===== config.mk =====
export PLATFORM = asap7
export DESIGN_NAME = spi_xfer_ctrl
export DESIGN_NICKNAME = d
export VERILOG_FILES = /design/src/rtl/spi_xfer_ctrl.sv
export SDC_FILE = /design/constraint.sdc
export NUM_CORES = 1
export LEC_CHECK = 0
export BUFFER_PORTS_ARGS = -buffer_cell BUFx3_ASAP7_75t_R
export CAP_MARGIN = 20
export CORE_MARGIN = 3
export CORE_UTILIZATION = 45
export CORNER = TC
export CTS_CLUSTER_SIZE = 24
export DETAILED_ROUTE_END_ITERATION = 16
export MAX_ROUTING_LAYER = M5
export PLACE_DENSITY = 0.7
export SLEW_MARGIN = 25
export SYNTH_ARGS = -nofsm -noshare
export SYNTH_HDL_FRONTEND = slang
export SYNTH_SLANG_ARGS = --single-unit

===== constraint.sdc =====
# times in ps, capacitances in fF
create_clock -name clk -period 340 [get_ports clk]
set_input_delay 0 -clock clk [delete_from_list [all_inputs] [get_ports clk]]
set_output_delay 0 -clock clk [all_outputs]
set_load 2 [all_outputs]

===== src/rtl/spi_xfer_ctrl.sv =====
// spi_xfer_ctrl: sequences one multi-byte SPI transaction (command, optional
// address, write data, optional dummy, read data) through a single-byte
// spi_master, holding chip select across the whole byte sequence.
// Build option: define SPI_XFER_CTRL_DUMMY_EN to add the dummy_len input and
// the DUMMY phase; without it the DUMMY phase is always skipped.
module spi_xfer_ctrl #(
  parameter int                DWIDTH     = 8,
  parameter int                ADDR_BYTES = 3,
  parameter int                LEN_WIDTH  = 8,
  parameter logic [DWIDTH-1:0] FILL       = 8'hFF
) (
  input  logic                         clk,
  input  logic                         rst,
  input  logic                         start,
  input  logic [DWIDTH-1:0]            cmd,
  input  logic                         addr_en,
  input  logic [DWIDTH*ADDR_BYTES-1:0] addr,
  input  logic [LEN_WIDTH-1:0]         wr_len,
  input  logic [LEN_WIDTH-1:0]         rd_len,
`ifdef SPI_XFER_CTRL_DUMMY_EN
  input  logic [3:0]                   dummy_len,
`endif
  input  logic [DWIDTH-1:0]            wdata,
  input  logic                         wdata_valid,
  output logic                         wdata_ready,
  output logic [DWIDTH-1:0]            rdata,
  output logic                         rdata_valid,
  output logic                         busy,
  output logic                         done,
  output logic                         cs,
  output logic                         m_send,
  output logic                         m_receive,
  output logic [DWIDTH-1:0]            m_din,
  output logic [DWIDTH-1:0]            m_din_nonsend,
  input  logic [DWIDTH-1:0]            m_dout,
  input  logic                         m_rvld,
  input  logic                         m_idle
);

  localparam int AW    = DWIDTH * ADDR_BYTES;
  localparam int AB_W  = $clog2(ADDR_BYTES + 1);
  localparam int MAX_W = (LEN_WIDTH > AB_W) ? LEN_WIDTH : AB_W;
  localparam int CNT_W = (MAX_W > 4) ? MAX_W : 4;

  typedef enum logic [1:0] {S_IDLE, S_ISSUE, S_WAIT, S_DONE} state_t;
  typedef enum logic [2:0] {PH_CMD, PH_ADDR, PH_WR, PH_DUMMY, PH_RD} phase_t;

  state_t             state, state_n;
  phase_t             phase, adv_phase;
  logic [CNT_W-1:0]   cnt, adv_cnt;
  logic               adv_ok;
  logic               last_byte;

  logic [DWIDTH-1:0]    cmd_q;
  logic [AW-1:0]        addr_q;
  logic                 addr_en_q;
  logic [LEN_WIDTH-1:0] wr_len_q;
  logic [LEN_WIDTH-1:0] rd_len_q;
  logic [3:0]           dum_len_q;

  assign m_din_nonsend = FILL;
  assign last_byte     = (cnt == CNT_W'(1));

  // Next non-empty phase after the current one, with its byte count.
  always_comb begin
    adv_ok    = 1'b0;
    adv_phase = phase;
    adv_cnt   = '0;
    if (phase == PH_CMD && addr_en_q) begin
      adv_ok    = 1'b1;
      adv_phase = PH_ADDR;
      adv_cnt   = CNT_W'(ADDR_BYTES);
    end else if ((phase == PH_CMD || phase == PH_ADDR) && wr_len_q != '0) begin
      adv_ok    = 1'b1;
      adv_phase = PH_WR;
      adv_cnt   = CNT_W'(wr_len_q);
    end else if ((phase == PH_CMD || phase == PH_ADDR || phase == PH_WR) &&
                 dum_len_q != '0) begin
      adv_ok    = 1'b1;
      adv_phase = PH_DUMMY;
      adv_cnt   = CNT_W'(dum_len_q);
    end else if (phase != PH_RD && rd_len_q != '0) begin
      adv_ok    = 1'b1;
      adv_phase = PH_RD;
      adv_cnt   = CNT_W'(rd_len_q);
    end
  end

  // FSM next state and the single-cycle strobes towards spi_master.
  always_comb begin
    state_n     = state;
    m_send      = 1'b0;
    m_receive   = 1'b0;
    m_din       = '0;
    wdata_ready = 1'b0;
    done        = 1'b0;
    case (state)
      S_IDLE: begin
        if (start) state_n = S_ISSUE;
      end
      S_ISSUE: begin
        case (phase)
          PH_CMD:  m_din = cmd_q;
          PH_ADDR: m_din = addr_q[AW-1 -: DWIDTH];
          PH_WR:   m_din = wdata;
          default: m_din = '0;
        endcase
        if (m_idle) begin
          if (phase == PH_DUMMY || phase == PH_RD) begin
            m_receive = 1'b1;
            state_n   = S_WAIT;
          end else if (phase != PH_WR || wdata_valid) begin
            m_send      = 1'b1;
            wdata_ready = (phase == PH_WR);
            state_n     = S_WAIT;
          end
        end
      end
      S_WAIT: begin
        if (m_rvld) state_n = (!last_byte || adv_ok) ? S_ISSUE : S_DONE;
      end
      S_DONE: begin
        done    = 1'b1;
        state_n = S_IDLE;
      end
      default: state_n = S_IDLE;
    endcase
    // Nothing is launched towards spi_master while reset is applied.
    if (rst) begin
      m_send      = 1'b0;
      m_receive   = 1'b0;
      m_din       = '0;
      wdata_ready = 1'b0;
      done        = 1'b0;
    end
  end

  // FSM state register.
  always_ff @(posedge clk) begin
    if (rst) state <= S_IDLE;
    else     state <= state_n;
  end

  // Control registers: phase walk, byte counter, busy/cs and read capture.
  always_ff @(posedge clk) begin
    if (rst) begin
      phase       <= PH_CMD;
      cnt         <= '0;
      busy        <= 1'b0;
      cs          <= 1'b0;
      rdata       <= '0;
      rdata_valid <= 1'b0;
    end else begin
      rdata_valid <= 1'b0;
      case (state)
        S_IDLE: begin
          if (start) begin
            busy  <= 1'b1;
            cs    <= 1'b1;
            phase <= PH_CMD;
            cnt   <= CNT_W'(1);
          end
        end
        S_WAIT: begin
          if (m_rvld) begin
            if (phase == PH_RD) begin
              rdata       <= m_dout;
              rdata_valid <= 1'b1;
            end
            if (!last_byte) begin
              cnt <= cnt - CNT_W'(1);
            end else if (adv_ok) begin
              phase <= adv_phase;
              cnt   <= adv_cnt;
            end
          end
        end
        S_DONE: begin
          busy <= 1'b0;
          cs   <= 1'b0;
        end
        default: ;
      endcase
    end
  end

  // Transaction fields captured at start; address shifts out MSB byte first.
  always_ff @(posedge clk) begin
    if (state == S_IDLE && start) begin
      cmd_q     <= cmd;
      addr_q    <= addr;
      addr_en_q <= addr_en;
      wr_len_q  <= wr_len;
      rd_len_q  <= rd_len;
`ifdef SPI_XFER_CTRL_DUMMY_EN
      dum_len_q <= dummy_len;
`else
      dum_len_q <= '0;
`endif
    end else if (state == S_WAIT && m_rvld && phase == PH_ADDR) begin
      addr_q <= addr_q << DWIDTH;
    end
  end

endmodule


==> run_summary.xml, run 1 <==
<?xml version="1.0" encoding="UTF-8"?>
<metrics>
  <group name="run_status">
    <metric name="run_status" unit="">finished, final reports clean</metric>
  </group>
  <group name="worst_setup_path">
    <metric name="reg2reg_setup_slack" unit="ps">19</metric>
    <metric name="register_to_register_path_depth" unit="">7</metric>
    <metric name="worstReg2RegEnd" unit="">phase[1]$_SDFFE_PP0P_</metric>
    <metric name="worstReg2RegStart" unit="">cnt[4]$_SDFFE_PP0P_</metric>
    <metric name="cp_cell_sequence" unit="">INVx1 &gt; AND3x1 &gt; BUFx3 &gt; OA21x2 &gt; BUFx3</metric>
    <metric name="cp.required" unit="ps">340</metric>
    <metric name="timing.setup.critical_path_class" unit="">reg2out</metric>
    <metric name="critical_path_arrival" unit="ps">322</metric>
    <metric name="critical_path_max_stage_delay" unit="ps">75</metric>
    <metric name="cpLargestDelayFamily" unit="">buffers and inverters</metric>
    <metric name="max_fanout_on_critical_path" unit="">11</metric>
    <metric name="worst_path_most_repeated_cell" unit="">BUFx3_ASAP7_75t_R</metric>
    <metric name="critical_path.endpoint_type" unit="">output pin</metric>
    <metric name="critical_path.slowest_cell" unit="">DFFHQNx1_ASAP7_75t_R</metric>
    <metric name="startpoint_type" unit="">flop</metric>
    <metric name="path_buf_inv" unit="">3</metric>
  </group>
  <group name="sta">
    <metric name="setup_repair_after_global_routing_missed_its_margin" unit="">no</metric>
    <metric name="report.final.hold_viol_count" unit="">0</metric>
    <metric name="timing.max_slew.rel_slack" unit="%">68.5</metric>
    <metric name="fmax" unit="GHz">3.11</metric>
    <metric name="shortest_clock_period_the_worst_path_allows_after_layout" unit="ps">322</metric>
    <metric name="min_period_over_period" unit="%">94.7</metric>
    <metric name="setup_slack_of_the_critical_path_after_layout" unit="ps">18.0</metric>
    <metric name="finalSetupViolCount" unit="">0</metric>
    <metric name="finalClockSkew" unit="ps">4.02</metric>
    <metric name="timing.final.max_slew_violations" unit="">0</metric>
    <metric name="timing_worst_slew_pin_value" unit="ps">101</metric>
    <metric name="final_hold_slack" unit="ps">2.81</metric>
    <metric name="setup_tns" unit="ps">0</metric>
  </group>
  <group name="yosys">
    <metric name="area_leader_netlist" unit="">DFFHQNx1_ASAP7_75t_R</metric>
    <metric name="synth-async-reset-ratio" unit="%">0</metric>
    <metric name="ys_seq_area_share" unit="%">39.6</metric>
    <metric name="ranking_of_synthesized_cells_by_area" unit="">DFFHQNx1_ASAP7_75t_R 40%, AO21x1_ASAP7_75t_R 7.8%, OA211x2_ASAP7_75t_R 7.0%</metric>
    <metric name="synth_cell_types" unit="">32</metric>
    <metric name="post-synth-top-count-cell" unit="">DFFHQNx1_ASAP7_75t_R</metric>
    <metric name="main_synth_ff_type" unit="">DFFHQNx1_ASAP7_75t_R</metric>
    <metric name="total_of_flip_flops_plus_latches_after_synthesis" unit="">72</metric>
    <metric name="synth_top_area_share" unit="%">39.6</metric>
    <metric name="syn_avg_cell_area" unit="um2">0.128</metric>
    <metric name="yosys_warnings" unit="">1</metric>
    <metric name="syn-cell-area" unit="um2">53.0</metric>
    <metric name="synth_cells" unit="">413</metric>
    <metric name="synth_commonest_cells" unit="">72 x DFFHQNx1_ASAP7_75t_R, 47 x AO21x1_ASAP7_75t_R, 39 x NAND2x1_ASAP7_75t_R</metric>
  </group>
  <group name="power_and_ir_drop">
    <metric name="power.sequential.fraction" unit="%">43.4</metric>
    <metric name="p_leak" unit="nW">70.5</metric>
    <metric name="netSwitchingPower" unit="mW">0.265</metric>
    <metric name="power.ir.vdd_worst" unit="mV">8.57</metric>
    <metric name="clockPowerShare" unit="%">25.3</metric>
    <metric name="power.combinational.fraction" unit="%">31.3</metric>
    <metric name="sw_frac_of_total" unit="%">29.9</metric>
    <metric name="power.density" unit="nW/um2">11500</metric>
    <metric name="internal-power" unit="mW">0.621</metric>
  </group>
  <group name="min_path">
    <metric name="hold_path.class" unit="">in2reg</metric>
    <metric name="hold-path-endpoint" unit="">rd_len_q[2]$_DFFE_PP_</metric>
    <metric name="hold_path.startpoint" unit="">rd_len[2]</metric>
    <metric name="timing.hold.worst_path_depth" unit="">5</metric>
  </group>
  <group name="clock_network">
    <metric name="ctsRootBufferMaster" unit="">BUFx4_ASAP7_75t_R</metric>
    <metric name="cts.sink_count" unit="">72</metric>
    <metric name="ctsLongestPathBuffers" unit="">2</metric>
    <metric name="cts-buffers-inserted" unit="">9</metric>
    <metric name="worst_skew_pair.late_latency" unit="ps">65</metric>
    <metric name="cts.reportedPaths.clkPinSlew" unit="ps">25</metric>
    <metric name="clock_tree_from_tritoncts" unit="">built</metric>
    <metric name="post_cts_resized" unit="">0</metric>
    <metric name="htree_levels" unit="">3</metric>
  </group>
  <group name="routing">
    <metric name="detail_route.wl_per_cell" unit="um">1.99</metric>
    <metric name="drc" unit="">0</metric>
    <metric name="routed_via_density" unit="">6.22</metric>
    <metric name="totalWireLength" unit="um">1500</metric>
    <metric name="detailedRoute.firstPassIterationCount" unit="">3</metric>
    <metric name="drt_iter0_drc" unit="">148</metric>
    <metric name="wirelength_m2" unit="um">531</metric>
    <metric name="m4_wirelength" unit="um">151</metric>
    <metric name="route.vias.total" unit="">4692</metric>
    <metric name="m3RoutedLength" unit="um">716</metric>
    <metric name="drt.antenna.violating_nets" unit="">0</metric>
  </group>
  <group name="floorplan">
    <metric name="chipWidth" unit="um">16.9</metric>
    <metric name="start_util" unit="%">46.6</metric>
    <metric name="core-area" unit="um2">114</metric>
    <metric name="floorplan.die.height" unit="um">16.9</metric>
    <metric name="design.portCount" unit="">102</metric>
    <metric name="die_area" unit="um2">284</metric>
    <metric name="floorplan.rows" unit="">39</metric>
  </group>
  <group name="global_routing">
    <metric name="grt_start_max_net_pins" unit="">49</metric>
    <metric name="global_route.usage.total" unit="%">8.03</metric>
    <metric name="number_of_global_route_vias_before_repair" unit="">4393</metric>
    <metric name="grt_overflow_total" unit="">0</metric>
    <metric name="grt_pass1_wl" unit="um">2240</metric>
  </group>
  <group name="cells_and_area">
    <metric name="antenna-diode-count" unit="">0</metric>
    <metric name="drive_above_1_share" unit="%">52.5</metric>
    <metric name="synthToLayoutAreaGrowth" unit="%">45.2</metric>
    <metric name="final.fill_count" unit="">615</metric>
    <metric name="num-nets-final" unit="">742</metric>
  </group>
  <group name="placement">
    <metric name="dp_hpwl" unit="um">1060</metric>
    <metric name="place_worst_setup_slack" unit="ps">37.9</metric>
    <metric name="port-buffer-count" unit="">93</metric>
    <metric name="gp_congestion" unit="">0.609</metric>
  </group>
  <group name="run">
    <metric name="drv.max_cap_violation_count" unit="">0</metric>
  </group>
</metrics>
==> routing by layer <==
| layer | part of all wire, % | GRT usage [%] | up-vias |
|---|---|---|---|
| M1 | - | - | 1945 |
| M2 | 35 | 12.0 | 2434 |
| M3 | 48 | 12.1 | 247 |
| M4 | 10 | 3.53 | 66 |
| M5 | 6.9 | 2.64 | 0 |
| M6 | 0 | - | 0 |
| M7 | 0 | - | - |
==> what timing repair did <==
| item | 4_1_cts | 5_1_grt |
|---|---|---|
| hold buffers | 119 | 49 |
| setup buffers | 0 | 0 |
| hold endpoints to repair | 72 | 29 |
==> layout make-up <==
class | instances | area (um2) | share of cell area [%]
clock buffer | 13 | 2.07 | 2.69
tie | 8 | 0.350 | 0.454
timing repair buffer | 273 | 21.5 | 27.9
clock inverter | 3 | 0.306 | 0.398
multi-input combinational | 275 | 28.1 | 36.5
inverter | 32 | 1.44 | 1.87
sequential | 72 | 21.0 | 27.3
tap | 78 | 2.27 | 2.95
==> worst register-to-register path: cells and delay by family (launching register included) <==
| kind | cells | stage delay, ps |
|---|---|---|
| AND/OR/NAND/NOR | 4 | 193 |
| buffers and inverters | 1 | 21 |
| flip-flops | 1 | 70 |
| AO/OA/AOI/OAI | 2 | 26 |
==> power groups by stage <==
stage                     clock, mW  combinational, mW  sequential (mW)
final                         0.224              0.277            0.384
after global routing          0.233              0.292            0.388
after CTS                     0.226              0.265            0.385
after detailed placement          0              0.223            0.395
after global placement            0              0.221            0.395
after floorplan                   0              0.188            0.387
==> registers in the layout, summed over array words and instances, names as in the netlist <==
| name | cells |
|---|---|
| addr_q | 24 |
| cmd_q | 8 |
| cnt | 8 |
| rd_len_q | 8 |
| rdata | 8 |
| wr_len_q | 8 |
| phase | 3 |
| state | 2 |
| addr_en_q | 1 |
| cs | 1 |
| rdata_valid | 1 |
==> metrics by stage <==
step                      area (um2)  utilization (%)  instances  power (mW)
final                           77.0             67.7        754       0.886
after detailed placement        62.4             54.9        570       0.617
after floorplan                 53.3                -        420       0.576
after global routing            77.0             67.7        754       0.914
after CTS                       73.5             64.6        705       0.875
after global placement          62.4             54.9        570       0.616
==> worst max path at each step <==
stage | start | endpoint | cells after the start
3_3_place_gp | cnt[1]$_SDFFE_PP0P_ | phase[1]$_SDFFE_PP0P_ | 6
5_1_grt | phase[2]$_SDFFE_PP0P_ | m_receive | 5
4_1_cts | phase[2]$_SDFFE_PP0P_ | m_receive | 5
3_5_place_dp | cnt[4]$_SDFFE_PP0P_ | phase[1]$_SDFFE_PP0P_ | 6
6_report | phase[2]$_SDFFE_PP0P_ | m_receive | 5
2_1_floorplan | cnt[3]$_SDFFE_PP0P_ | cnt[0]$_SDFFE_PP0P_ | 6
==> cells by family (layout without fill, tap and decap cells) <==
group / count (synthesis) / after routing / synth area share [%]
xor+xnor: 5 / 5 / 1.51
flops: 72 / 72 / 39.6
other cells: 1 / 8 / 0.0825
buf+inv: 65 / 321 / 7.37
simple gates: 139 / 139 / 24.7
compound gates: 131 / 131 / 26.7
==> layout by cell type (no fill, tap or decap), drive strengths merged, types with 2 or more instances in the layout <==
cell type  netlist  final
AND4             8      8
XOR2             3      3
INV             32     35
AO21            48     48
NAND2           40     40
AND3            13     13
OAI22            5      5
AO32             9      9
AND5             3      3
AOI21           22     22
AOI221           2      2
OA21             3      3
BUF             33    286
OA211           32     32
AND2            17     17
DFFHQN          72     72
XNOR2            2      2
NOR2            36     36
TIEHI            1      8
OAI21           10     10
OR3              9      9
OR4             12     12
Note: power is estimated with default switching activity, not from simulation.
==> run 2: changes to the inputs <==
RECOVER_POWER = 100   (was not set)
==> run 2 against run 1 <==
  * Via count shrank 0.21%
  * Die area unchanged
  * Sequential share of layout area increased by 0.20 points
  * Critical path depth is 1 higher
  * Sequential power barely moved
  * Critical endpoint is now cnt[6]$_SDFFE_PP0P_
  * Largest power group unchanged
==> run_summary.xml, run 2 (same netlist as run 1, synthesis figures left out) <==
<?xml version="1.0" encoding="UTF-8"?>
<metrics>
  <group name="run_status">
    <metric name="run_status" unit="">finished, final reports clean</metric>
  </group>
  <group name="power_and_ir_drop">
    <metric name="power.ir.vdd_worst" unit="mV">10.4</metric>
    <metric name="p_leak" unit="nW">69.2</metric>
    <metric name="power.density" unit="nW/um2">11600</metric>
  </group>
  <group name="routing">
    <metric name="detailedRoute.firstPassIterationCount" unit="">4</metric>
    <metric name="drt_iter0_drc" unit="">151</metric>
    <metric name="routed_via_density" unit="">6.21</metric>
    <metric name="route.vias.total" unit="">4682</metric>
    <metric name="drt.antenna.violating_nets" unit="">0</metric>
    <metric name="detail_route.wl_per_cell" unit="um">2.00</metric>
    <metric name="drc" unit="">0</metric>
    <metric name="totalWireLength" unit="um">1510</metric>
  </group>
  <group name="worst_setup_path">
    <metric name="critical_path_arrival" unit="ps">374</metric>
    <metric name="startpoint_type" unit="">flop</metric>
    <metric name="reg2reg_setup_slack" unit="ps">17</metric>
    <metric name="max_fanout_on_critical_path" unit="">6</metric>
    <metric name="critical_path.endpoint_type" unit="">flop</metric>
    <metric name="timing.setup.critical_path_class" unit="">reg2reg</metric>
    <metric name="cp.required" unit="ps">391</metric>
  </group>
  <group name="sta">
    <metric name="fmax" unit="GHz">3.10</metric>
    <metric name="report.final.hold_viol_count" unit="">0</metric>
    <metric name="timing.final.max_slew_violations" unit="">0</metric>
    <metric name="finalSetupViolCount" unit="">0</metric>
    <metric name="setup_repair_after_global_routing_missed_its_margin" unit="">no</metric>
    <metric name="timing.max_slew.rel_slack" unit="%">67.5</metric>
    <metric name="timing_worst_slew_pin_value" unit="ps">104</metric>
    <metric name="shortest_clock_period_the_worst_path_allows_after_layout" unit="ps">323</metric>
    <metric name="setup_tns" unit="ps">0</metric>
    <metric name="finalClockSkew" unit="ps">3.92</metric>
    <metric name="min_period_over_period" unit="%">95.0</metric>
  </group>
  <group name="clock_network">
    <metric name="ctsRootBufferMaster" unit="">BUFx4_ASAP7_75t_R</metric>
    <metric name="ctsHoldBuffers" unit="">119</metric>
    <metric name="cts.sink_count" unit="">72</metric>
    <metric name="clock_tree_from_tritoncts" unit="">built</metric>
    <metric name="cts.reportedPaths.clkPinSlew" unit="ps">25</metric>
    <metric name="cts-buffers-inserted" unit="">9</metric>
    <metric name="ctsLongestPathBuffers" unit="">2</metric>
    <metric name="post_cts_resized" unit="">0</metric>
    <metric name="htree_levels" unit="">3</metric>
    <metric name="worst_skew_pair.late_latency" unit="ps">65</metric>
    <metric name="post-cts-setup-buffer-count" unit="">0</metric>
  </group>
  <group name="floorplan">
    <metric name="design.portCount" unit="">102</metric>
    <metric name="chipWidth" unit="um">16.9</metric>
    <metric name="floorplan.rows" unit="">39</metric>
    <metric name="start_util" unit="%">46.6</metric>
    <metric name="core-area" unit="um2">114</metric>
    <metric name="die_area" unit="um2">284</metric>
    <metric name="floorplan.die.height" unit="um">16.9</metric>
  </group>
  <group name="cells_and_area">
    <metric name="finish.utilization" unit="%">67.2</metric>
    <metric name="drive_above_1_share" unit="%">52.1</metric>
    <metric name="mostFrequentLayoutCell" unit="">BUFx2_ASAP7_75t_R</metric>
    <metric name="synthToLayoutAreaGrowth" unit="%">44.1</metric>
    <metric name="antenna-diode-count" unit="">0</metric>
    <metric name="register_area" unit="um2">21.0</metric>
    <metric name="most_frequent_cells_in_the_layout" unit="">187 x BUFx2_ASAP7_75t_R, 86 x BUFx3_ASAP7_75t_R, 72 x DFFHQNx1_ASAP7_75t_R</metric>
    <metric name="largest_reg_flops" unit="">24</metric>
    <metric name="num-nets-final" unit="">742</metric>
    <metric name="max_flop_register" unit="">addr_q</metric>
    <metric name="final.fill_count" unit="">621</metric>
    <metric name="multi_input_comb_area" unit="um2">27.8</metric>
  </group>
  <group name="global_routing">
    <metric name="grt_pass1_wl" unit="um">2240</metric>
    <metric name="global_route.usage.total" unit="%">8.03</metric>
    <metric name="grt_start_max_net_pins" unit="">49</metric>
    <metric name="grt_overflow_total" unit="">0</metric>
    <metric name="number_of_global_route_vias_before_repair" unit="">4393</metric>
  </group>
  <group name="run">
    <metric name="drv.max_cap_violation_count" unit="">0</metric>
  </group>
  <group name="placement">
    <metric name="port-buffer-count" unit="">93</metric>
    <metric name="gp_congestion" unit="">0.609</metric>
    <metric name="dp_hpwl" unit="um">1060</metric>
  </group>
  <group name="min_path">
    <metric name="hold_path.class" unit="">in2reg</metric>
  </group>
</metrics>
==> run 2: worst paths after layout <==
kind | to | cells past startpoint | start
worst max-delay path | cnt[6]$_SDFFE_PP0P_ | 6 | cnt[4]$_SDFFE_PP0P_
worst max register to register | cnt[6]$_SDFFE_PP0P_ | 6 | cnt[4]$_SDFFE_PP0P_
worst min-delay path | rd_len_q[2]$_DFFE_PP_ | 5 | rd_len[2]
worst min register to register | addr_q[15]$_DFFE_PP_ | 1 | addr_q[15]$_DFFE_PP_
==> run 2: final cells by class <==
cell class / count / area share, %
Clock buffer: 13 / 2.71
Clock inverter: 3 / 0.400
Inverter: 32 / 1.89
Multi-Input combinational cell: 275 / 36.3
Sequential cell: 72 / 27.5
Tap cell: 78 / 2.97
Tie cell: 8 / 0.458
Timing Repair Buffer: 273 / 27.8
==> run 2: power breakdown <==
part           switching [mW]  internal (mW)  leakage [nW]
clock network          0.0976          0.126          3.27
registers              0.0466          0.338          16.3
logic                   0.120          0.155          49.6
==> run 2: stage by stage <==
step	instances	setup slack, ps	area, um2	power (mW)	hold slack [ps]
CTS	705	15.9	73.5	0.875	-38.4
global route	754	2.60	76.5	0.911	0.285
floorplan	420	46.4	53.3	0.576	8.20
finish	754	17.1	76.5	0.883	2.90
detailed placement	570	37.9	62.4	0.617	23.8
global placement	570	42.9	62.4	0.616	23.6
==> run 2: worst max-delay path: stages, from the launching register on <==
cell and delay (ps):
DFFHQNx1_ASAP7_75t_R 70, AND5x2_ASAP7_75t_R 52, AND4x1_ASAP7_75t_R 44, AND5x1_ASAP7_75t_R 54, OR2x4_ASAP7_75t_R 34, NAND2x1_ASAP7_75t_R 30, AOI221x1_ASAP7_75t_R 23
==> run 2: routing by layer <==
| layer | vias up | routed length [um] | global-route usage [%] |
|---|---|---|---|
| M7 | - | 0 | - |
| M6 | 0 | 0 | - |
| M5 | 0 | 107 | 2.64 |
| M4 | 66 | 154 | 3.53 |
| M3 | 250 | 711 | 12.1 |
| M2 | 2421 | 535 | 12.0 |
| M1 | 1945 | - | - |
==> run 3: changes to the inputs <==
CELL_PAD_IN_SITES_DETAIL_PLACEMENT = 0   (was not set)
CELL_PAD_IN_SITES_GLOBAL_PLACEMENT = 1   (was not set)
CORE_UTILIZATION = 42   (was 45)
GPL_ROUTABILITY_DRIVEN = 0   (was not set)
PLACE_DENSITY = not set   (was 0.7)
PLACE_DENSITY_LB_ADDON = 0.1   (was not set)
==> run 3 against run 2 <==
  * Global-route usage shrank 0.63 points
  * Sequential share of layout area rose by 0.21 points
  * Clock-buffer cell count stayed put
  * Hold slack improved by 0.35 ps
  * Sequential power barely moved
  * Via count fell by 2.2%
  * Combinational power about the same
  * Critical path depth did not move
  * Cell count decreased by 0.40%
  * First-iteration DRC count down 26%
==> run_summary.xml, run 3 (same netlist as run 1, synthesis figures left out) <==
<?xml version="1.0" encoding="UTF-8"?>
<metrics>
  <group name="worst_setup_path">
    <metric name="max_fanout_on_critical_path" unit="">12</metric>
    <metric name="critical_path.slowest_cell" unit="">DFFHQNx1_ASAP7_75t_R</metric>
    <metric name="critical_path.endpoint_type" unit="">output pin</metric>
    <metric name="cp.required" unit="ps">340</metric>
    <metric name="path_buf_inv" unit="">4</metric>
    <metric name="critical_path_max_stage_delay" unit="ps">76</metric>
    <metric name="cpLargestDelayFamily" unit="">buffers and inverters</metric>
    <metric name="worstReg2RegStart" unit="">cnt[1]$_SDFFE_PP0P_</metric>
    <metric name="reg2reg_setup_slack" unit="ps">22</metric>
    <metric name="worstSetupStartpoint" unit="">phase[2]$_SDFFE_PP0P_</metric>
    <metric name="cp_cell_sequence" unit="">INVx1 &gt; AND3x1 &gt; BUFx3 &gt; INVx1 &gt; AND3x1 &gt; BUFx3</metric>
    <metric name="critical_path_arrival" unit="ps">320</metric>
    <metric name="timing.setup.critical_path_class" unit="">reg2out</metric>
    <metric name="startpoint_type" unit="">flop</metric>
  </group>
  <group name="clock_network">
    <metric name="ctsRootBufferMaster" unit="">BUFx4_ASAP7_75t_R</metric>
    <metric name="cts.sink_count" unit="">72</metric>
    <metric name="worst_skew_pair.late_latency" unit="ps">64</metric>
    <metric name="clock_tree_from_tritoncts" unit="">built</metric>
    <metric name="htree_levels" unit="">3</metric>
    <metric name="ctsLongestPathBuffers" unit="">2</metric>
    <metric name="post-cts-setup-buffer-count" unit="">0</metric>
    <metric name="cts.reportedPaths.clkPinSlew" unit="ps">24</metric>
    <metric name="cts-buffers-inserted" unit="">9</metric>
  </group>
  <group name="run_status">
    <metric name="run_status" unit="">finished, final reports clean</metric>
  </group>
  <group name="routing">
    <metric name="drc" unit="">0</metric>
    <metric name="detail_route.wl_per_cell" unit="um">1.90</metric>
    <metric name="drt_iter0_drc" unit="">112</metric>
    <metric name="route.vias.total" unit="">4579</metric>
    <metric name="route.top_layer_used" unit="">M5</metric>
    <metric name="m3RoutedLength" unit="um">578</metric>
    <metric name="m4_wirelength" unit="um">182</metric>
    <metric name="totalWireLength" unit="um">1430</metric>
    <metric name="routed_via_density" unit="">6.10</metric>
    <metric name="detailedRoute.firstPassIterationCount" unit="">3</metric>
    <metric name="wirelength_m2" unit="um">591</metric>
    <metric name="drt.antenna.violating_nets" unit="">0</metric>
  </group>
  <group name="sta">
    <metric name="setup_slack_of_the_critical_path_after_layout" unit="ps">20.2</metric>
    <metric name="fmax" unit="GHz">3.13</metric>
    <metric name="report.final.hold_viol_count" unit="">0</metric>
    <metric name="min_period_over_period" unit="%">94.1</metric>
    <metric name="finalSetupViolCount" unit="">0</metric>
    <metric name="timing.final.max_slew_violations" unit="">0</metric>
    <metric name="shortest_clock_period_the_worst_path_allows_after_layout" unit="ps">320</metric>
    <metric name="finalClockSkew" unit="ps">3.65</metric>
    <metric name="setup_tns" unit="ps">0</metric>
    <metric name="final_hold_slack" unit="ps">3.25</metric>
    <metric name="setup_repair_after_global_routing_missed_its_margin" unit="">no</metric>
    <metric name="timing_worst_slew_pin_value" unit="ps">93.1</metric>
    <metric name="timing.max_slew.rel_slack" unit="%">70.9</metric>
  </group>
  <group name="power_and_ir_drop">
    <metric name="sw_frac_of_total" unit="%">30.1</metric>
    <metric name="power.combinational.fraction" unit="%">31.7</metric>
    <metric name="power.sequential.fraction" unit="%">44.9</metric>
    <metric name="netSwitchingPower" unit="mW">0.258</metric>
    <metric name="internal-power" unit="mW">0.600</metric>
    <metric name="clockPowerShare" unit="%">23.4</metric>
    <metric name="power.ir.vdd_worst" unit="mV">7.60</metric>
    <metric name="power_total" unit="mW">0.858</metric>
    <metric name="power.density" unit="nW/um2">11300</metric>
    <metric name="p_leak" unit="nW">68.6</metric>
  </group>
  <group name="global_routing">
    <metric name="grt_pass1_wl" unit="um">2180</metric>
    <metric name="grt_start_max_net_pins" unit="">43</metric>
    <metric name="grt_overflow_total" unit="">0</metric>
    <metric name="number_of_global_route_vias_before_repair" unit="">4318</metric>
    <metric name="global_route.usage.total" unit="%">7.39</metric>
  </group>
  <group name="run">
    <metric name="drv.max_cap_violation_count" unit="">0</metric>
  </group>
  <group name="cells_and_area">
    <metric name="most_frequent_cells_in_the_layout" unit="">177 x BUFx2_ASAP7_75t_R, 89 x BUFx3_ASAP7_75t_R, 72 x DFFHQNx1_ASAP7_75t_R</metric>
    <metric name="max_flop_register" unit="">addr_q</metric>
    <metric name="drive_above_1_share" unit="%">51.7</metric>
    <metric name="largest_reg_flops" unit="">24</metric>
    <metric name="antenna-diode-count" unit="">0</metric>
    <metric name="num-nets-final" unit="">737</metric>
    <metric name="mostFrequentLayoutCell" unit="">BUFx2_ASAP7_75t_R</metric>
    <metric name="synthToLayoutAreaGrowth" unit="%">43.0</metric>
  </group>
  <group name="placement">
    <metric name="port-buffer-count" unit="">93</metric>
    <metric name="place_worst_setup_slack" unit="ps">39.7</metric>
    <metric name="dp_hpwl" unit="um">1040</metric>
  </group>
  <group name="min_path">
    <metric name="hold_path.class" unit="">in2reg</metric>
    <metric name="hold_path.startpoint" unit="">wr_len[2]</metric>
  </group>
  <group name="floorplan">
    <metric name="core-area" unit="um2">121</metric>
    <metric name="floorplan.rows" unit="">40</metric>
    <metric name="die_area" unit="um2">297</metric>
    <metric name="start_util" unit="%">43.9</metric>
    <metric name="chipWidth" unit="um">17.2</metric>
    <metric name="design.portCount" unit="">102</metric>
    <metric name="floorplan.die.height" unit="um">17.2</metric>
  </group>
</metrics>
-- run 3: cell count changes in the layout (fill, tap and decap cells not counted), moves of 2 or more --
| cell | before | now |
|---|---|---|
| BUFx2_ASAP7_75t_R | 187 | 177 |
| BUFx3_ASAP7_75t_R | 86 | 89 |
| INVx3_ASAP7_75t_R | 1 | 3 |
| INVx6_ASAP7_75t_R | 2 | 0 |
-- run 3: final cells by class --
cell class              instances  area, um2
fillers                       656       44.8
flip-flops and latches         72       21.0
repair buffers                268       21.0
clock buffers                  13       1.84
tie cells                       8      0.350
clock inverters                 3      0.219
multi-input cells             275       27.7
well taps                      80       2.33
inverters                      32       1.44
-- run 3: final timing paths --
| check | endpoint | cells past startpoint |
|---|---|---|
| setup reg to reg | cnt[0]$_SDFFE_PP0P_ | 6 |
| setup / recovery | m_send | 6 |
| hold / removal | wr_len_q[2]$_DFFE_PP_ | 5 |
| hold reg to reg | addr_q[15]$_DFFE_PP_ | 1 |
-- run 3: per-stage QoR --
step / area, um2 / util, % / cells
2_1_floorplan: 53.3 / - / 420
3_3_place_gp: 62.4 / 51.7 / 571
3_5_place_dp: 62.4 / 51.7 / 571
4_1_cts: 73.1 / 60.5 / 705
5_1_grt: 75.9 / 62.9 / 751
6_report: 75.9 / 62.9 / 751
-- run 3: worst min-delay path: stages --
cell                delay, ps
BUFx2_ASAP7_75t_R          15
BUFx3_ASAP7_75t_R          16
BUFx2_ASAP7_75t_R          17
AO21x1_ASAP7_75t_R         19
BUFx2_ASAP7_75t_R          17
-- run 3: what timing repair did --
action                                  in CTS  in global routing
hold buffers                               118                 46
resized for setup                            0                  1
endpoints found under the setup margin       0                  1
endpoints found under the hold margin       72                 26
-- run 3: power groups by stage --
stage	logic, mW	clock network, mW	registers (mW)
5_1_grt	0.286	0.211	0.389
3_5_place_dp	0.221	0	0.396
4_1_cts	0.264	0.203	0.386
6_report	0.272	0.201	0.385
2_1_floorplan	0.188	0	0.387
3_3_place_gp	0.221	0	0.396
-- run 3: layer usage --
layer	global-route usage [%]	vias up
M3	9.30	229
M1	-	1935
M2	12.4	2360
M6	-	0
M7	-	-
M5	2.18	0
M4	4.29	55
